### src/rtl/ascon_inv_permutation_iter.sv
// Iterative inverse Ascon permutation (inverse p12 / inverse p8).
// One inverse round per cycle; a single 5x64 state register and a 4-bit step counter.
// Accept in IDLE, N rounds in RUN, hold result in DONE until out_ready.
module ascon_inv_permutation_iter (
  input  logic        clk,
  input  logic        rst,
  input  logic        in_valid,
  output logic        in_ready,
  input  logic        rounds_12,
  input  logic [63:0] x0_i,
  input  logic [63:0] x1_i,
  input  logic [63:0] x2_i,
  input  logic [63:0] x3_i,
  input  logic [63:0] x4_i,
  output logic        out_valid,
  input  logic        out_ready,
  output logic [63:0] x0_o,
  output logic [63:0] x1_o,
  output logic [63:0] x2_o,
  output logic [63:0] x3_o,
  output logic [63:0] x4_o
);

  typedef enum logic [1:0] {StIdle, StRun, StDone} state_e;

  // Inverse S-box, indexed by the column {x0,x1,x2,x3,x4}[n] with x0 as MSB.
  localparam logic [4:0] InvSbox [32] = '{
    5'h14, 5'h1a, 5'h07, 5'h0d, 5'h00, 5'h09, 5'h0e, 5'h12,
    5'h0a, 5'h06, 5'h1d, 5'h01, 5'h19, 5'h15, 5'h13, 5'h1e,
    5'h18, 5'h16, 5'h0b, 5'h11, 5'h03, 5'h05, 5'h1c, 5'h1f,
    5'h17, 5'h1b, 5'h04, 5'h08, 5'h0f, 5'h0c, 5'h10, 5'h02
  };

  state_e            state_q, state_d;
  logic [4:0][63:0]  x_q;
  logic [3:0]        cnt_q;
  logic              r12_q;
  logic              load, step, last_step;
  logic [4:0][63:0]  lin_x, rnd_x;
  logic [4:0]        col, col_inv;

  function automatic logic [63:0] ror64(input logic [63:0] x, input int unsigned s);
    logic [127:0] t;
    t = {x, x} >> s;
    return t[63:0];
  endfunction

  // L^-1 = L^63 = product over j of (1 + R^(a*2^j) + R^(b*2^j)) in GF(2)[R]/(R^64+1).
  function automatic logic [63:0] inv_lin(input logic [63:0] x, input int unsigned a,
                                          input int unsigned b);
    logic [63:0] y;
    y = x;
    for (int j = 0; j < 6; j++) begin
      y = y ^ ror64(y, (a << j) & 32'd63) ^ ror64(y, (b << j) & 32'd63);
    end
    return y;
  endfunction

  assign last_step = (cnt_q == (r12_q ? 4'd11 : 4'd7));

  // Inverse round: inverse linear layer, inverse S-box, then undo the round constant.
  always_comb begin
    col     = '0;
    col_inv = '0;
    rnd_x   = '0;
    lin_x[0] = inv_lin(x_q[0], 32'd19, 32'd28);
    lin_x[1] = inv_lin(x_q[1], 32'd61, 32'd39);
    lin_x[2] = inv_lin(x_q[2], 32'd1,  32'd6);
    lin_x[3] = inv_lin(x_q[3], 32'd10, 32'd17);
    lin_x[4] = inv_lin(x_q[4], 32'd7,  32'd41);
    for (int n = 0; n < 64; n++) begin
      col         = {lin_x[0][n], lin_x[1][n], lin_x[2][n], lin_x[3][n], lin_x[4][n]};
      col_inv     = InvSbox[col];
      rnd_x[0][n] = col_inv[4];
      rnd_x[1][n] = col_inv[3];
      rnd_x[2][n] = col_inv[2];
      rnd_x[3][n] = col_inv[1];
      rnd_x[4][n] = col_inv[0];
    end
    // r = 11 - k, so rc = {15 - r, r} = {4 + k, 11 - k}
    rnd_x[2] = rnd_x[2] ^ {56'h0, cnt_q + 4'd4, 4'd11 - cnt_q};
  end

  // State register.
  always_ff @(posedge clk) begin
    if (rst) state_q <= StIdle;
    else     state_q <= state_d;
  end

  // Next-state logic.
  always_comb begin
    state_d = state_q;
    unique case (state_q)
      StIdle:  if (in_valid)  state_d = StRun;
      StRun:   if (last_step) state_d = StDone;
      StDone:  if (out_ready) state_d = StIdle;
      default: state_d = StIdle;
    endcase
  end

  // Handshake outputs and datapath enables decoded from the state.
  always_comb begin
    in_ready  = 1'b0;
    out_valid = 1'b0;
    load      = 1'b0;
    step      = 1'b0;
    unique case (state_q)
      StIdle: begin
        in_ready = 1'b1;
        load     = in_valid;
      end
      StRun:   step      = 1'b1;
      StDone:  out_valid = 1'b1;
      default: ;
    endcase
  end

  // Datapath: load on accept, one inverse round per RUN cycle, hold otherwise.
  always_ff @(posedge clk) begin
    if (rst) begin
      x_q   <= '0;
      cnt_q <= '0;
      r12_q <= 1'b0;
    end else if (load) begin
      x_q   <= {x4_i, x3_i, x2_i, x1_i, x0_i};
      cnt_q <= '0;
      r12_q <= rounds_12;
    end else if (step) begin
      x_q   <= rnd_x;
      cnt_q <= cnt_q + 4'd1;
    end
  end

  assign x0_o = x_q[0];
  assign x1_o = x_q[1];
  assign x2_o = x_q[2];
  assign x3_o = x_q[3];
  assign x4_o = x_q[4];

endmodule

### config.mk
export PLATFORM = asap7
export DESIGN_NAME = ascon_inv_permutation_iter
export DESIGN_NICKNAME = d
export VERILOG_FILES = /design/src/rtl/ascon_inv_permutation_iter.sv
export SDC_FILE = /design/constraint.sdc
export NUM_CORES = 2
export LEC_CHECK = 0
export BUFFER_PORTS_ARGS = -buffer_cell BUFx3_ASAP7_75t_R
export CAP_MARGIN = 30
export CORE_MARGIN = 0.5
export CORE_UTILIZATION = 52
export CORNER = BC
export CTS_CLUSTER_SIZE = 20
export DETAILED_ROUTE_END_ITERATION = 16
export PLACE_DENSITY = 0.73
export SLEW_MARGIN = 0
export SYNTH_ARGS = -nofsm -noshare
export SYNTH_HDL_FRONTEND = slang
export SYNTH_SLANG_ARGS = --single-unit
### constraint.sdc
# times in ps, capacitances in fF
create_clock -name clk -period 710 [get_ports clk]
set_input_delay 71 -clock clk [delete_from_list [all_inputs] [get_ports clk]]
set_output_delay 71 -clock clk [all_outputs]
set_load 3 [all_outputs]
==> impl_metrics.yaml <==
outcome:
  outcome: "finished with violations"
  violations: "max-slew violations"
finish:
  layout.cells.non_filler: 8079
  final_layout_size_suffix_gt1_frac: 0.5890
  nets: 8002
  diodes: 0
  area_delta_synth_final_pct: 6.599
  nFillCells: 9001
timing:
  rsz0062_at_grt: "false"
  fmaxAchievable_mhz: 1907
  maxSlewViolCount: 13
  setup_violations: 0
  worst_pin_slew_ps: 323.7
  hold_viol: 0
  setup_ws_ps: 185.6
  period_share: 0.7386
  timing.setup.tns_ps: 0
  clock_skew_ps: 10.38
  slew_headroom: -0.01162
  period_needed_ps: 524.4
floorplan:
  chipHeight_um: 43.32
  io_pins: 647
  num_rows: 156
  die_area_um2: 1877
  start_util: 0.5231
  die_w_um: 43.32
  coreArea_um2: 1781
critical_path:
  reg2regPathDepth: 16
  ff2ff_setup_slack_ps: 186
  cp-end-kind: "register"
  cp_max_fo: 11
  cp.arrival_ps: 596
  cp_common_cell: "XNOR2x2"
  critPathBufInv: 0
  slowest_delay_ps: 65
  critPathSlowestCell: "DFFHQNx1"
  startpoint_type: "register"
  r2r-start: "x2_o[38]"
  worstReg2RegEnd: "x0_o[0]"
  path_delay_family: "XOR/XNOR gates"
  cp_cell_sequence: "XNOR2x2 > XNOR2x2 > XNOR2x2 > XNOR2x1 > XOR2x2 > XOR2x2 > XNOR2x1 > XNOR2x1 > XNOR2x2 > XOR2x1 > NOR2x1 > AO21x1 > AO221x1 > OR2x2 > AO221x1 > OA211x2"
  path_class: "reg2reg"
  worst-endpoint-required_ps: 782
yosys:
  synthArstFlopShare: 0
  ys_ff_latch: 327
  synth_largest_area_cell: "XNOR2x2"
  ys.flop_type: "DFFHQNx1"
  synthDistinctLibCells: 47
  synth_nets: 7546
  netlist_area_um2: 931.5
  yosysSeqAreaShare: 0.1024
  synthCells: 7219
  ys_warn_count: 1
  synth.area.top_cells: "XNOR2x2, DFFHQNx1, XOR2x2"
  syn_avg_cell_area_um2: 0.1290
  synth_top_cell_area_share: 0.3800
global_routing:
  grt_max_degree: 98
  grt_usage: 0.2106
  grt_remaining_overflow: 0
  grt_pass1_vias: 60970
  grt_pass1_wl_um: 45550
clocking:
  root_buffer: "BUFx8"
  tritoncts: "done"
  ctsResizeCount: 0
  clk_latency_ps: 82
  cts_buffers: 23
  cts_sinks: 327
  path_clk_slew_ps: 14
  clockBufferDepth: 3
  htreeDepth: 1
placement:
  gp_congestion: 0.7084
  place_hpwl_um: 29150
  place_ws_ps: 193.0
  dp.cells: 8033
  portBuffers: 646
route:
  drc: 0
  firstDrtPassIters: 6
  vias_per_cell: 9.198
  drt-total-wl_um: 34800
  wl_per_cell_um: 4.308
  ant_nets: 0
  vias: 74310
  wl_m4_um: 6117
  wl_m3_um: 15660
  wl_m2_um: 10540
  first_iter_violations: 1962
hold_path:
  min-delay-path-class: "in2reg"
  holdPathStages: 3
  hold_end: "x4_o[55]"
  hp-start: "x4_i[55]"
flow_run:
  drv_cap: 0
[cell families after synthesis]
kind of cell	share of synthesized area
and+or+nand+nor	0.1085
adders and majority gates	0.008890
DFF	0.1024
AOI/OAI and AO/OA	0.2169
xor gates and xnor gates	0.5113
buffers and inverters	0.05209
[how the worst max path moves through the flow]
stage | startpoint | end | slack (ps) | depth (start not counted)
CTS | x2_o[38] | x0_o[0] | 186 | 16
global route | x2_o[38] | x0_o[0] | 182 | 16
floorplan | x2_o[2] | x4_o[61] | 270 | 16
global placement | x2_o[38] | x0_o[0] | 198 | 16
detailed placement | x2_o[38] | x0_o[0] | 193 | 16
finish | x2_o[38] | x0_o[0] | 186 | 16
[worst register-to-register path: stages (launching register included)]
cell and delay [ps]:
DFFHQNx1 65, XNOR2x2 48, XNOR2x2 27, XNOR2x2 29, XNOR2x1 22, XOR2x2 31
XOR2x2 29, XNOR2x1 21, XNOR2x1 23, XNOR2x2 30, XOR2x1 45, NOR2x1 36
AO21x1 24, AO221x1 21, OR2x2 16, AO221x1 23, OA211x2 28
[cells in the mapped netlist, types with 5 or more instances]
cell type  count
OAI22x1       15
AO21x1       596
AND2x2       246
XOR2x1         9
INVx2          9
AOI22x1       13
INVx1        647
OAI21x1       81
BUFx4f         9
OR4x1         22
XNOR2x1      255
OA222x2        5
AOI211x1      56
BUFx3         19
OR3x1        157
AND4x1        11
AO22x1        35
NAND2x1      280
OR2x2         90
OA211x2      368
DFFHQNx1     327
MAJx2         60
BUFx2        213
BUFx6f         8
OA21x2       322
XNOR2x2     2207
AO221x1      158
OA22x2         9
AOI21x1       91
NOR2x1       171
AO32x1        72
XOR2x2       475
AND3x1       158
[flip-flops by register name (all words and copies together) (netlist names)]
signal	count
cnt_q	4
x2_o	64
x3_o	64
x1_o	64
x0_o	64
r12_q	1
state_q	2
x4_o	64
[what timing repair did]
item                                   in CTS  in global routing
endpoints found under the hold margin       8                  0
hold buffers                                8                  0
setup buffers                               0                  0
[area by class of cell]
class / count / area, um^2 / area share
Clock buffer: 27 / 7.596 / 0.007650
Clock inverter: 11 / 1.837 / 0.001850
Inverter: 657 / 28.93 / 0.02913
Multi-Input combinational cell: 5984 / 788.0 / 0.7936
Sequential cell: 327 / 95.35 / 0.09603
Tap cell: 391 / 11.40 / 0.01148
Timing Repair Buffer: 682 / 59.84 / 0.06026
[layer usage]
metal	part of all wire	global-route usage	vias up
M3	0.45	0.4006	7626
M1	-	-	24560
M7	0.00095	0.001725	-
M2	0.30	0.4403	41030
M4	0.18	0.1078	1049
M5	0.068	0.08527	36
M6	0.0024	0.002963	6
[placed cells by master, fill, tap and decap left out, types with 255 or more instances in the layout]
master / instances
XNOR2x2: 2207
BUFx3: 669
XOR2x2: 475
NAND2x1: 278
OA21x2: 322
DFFHQNx1: 327
INVx1: 646
XNOR2x1: 255
AO21x1: 595
OA211x2: 368
[through the flow]
stage / utilization / hold WS, ps / instance area (um^2)
after floorplan: - / 51.89 / 931.5
after global placement: 0.5520 / 57.10 / 983.0
after detailed placement: 0.5520 / 59.00 / 983.0
after CTS: 0.5576 / 0.1008 / 993.0
after global routing: 0.5576 / 2.245 / 993.0
final: 0.5576 / 6.296 / 993.0
Power is left out: the tool's default activity adds up to more than one toggle a clock period on the data nets, which glitch-free logic cannot reach.
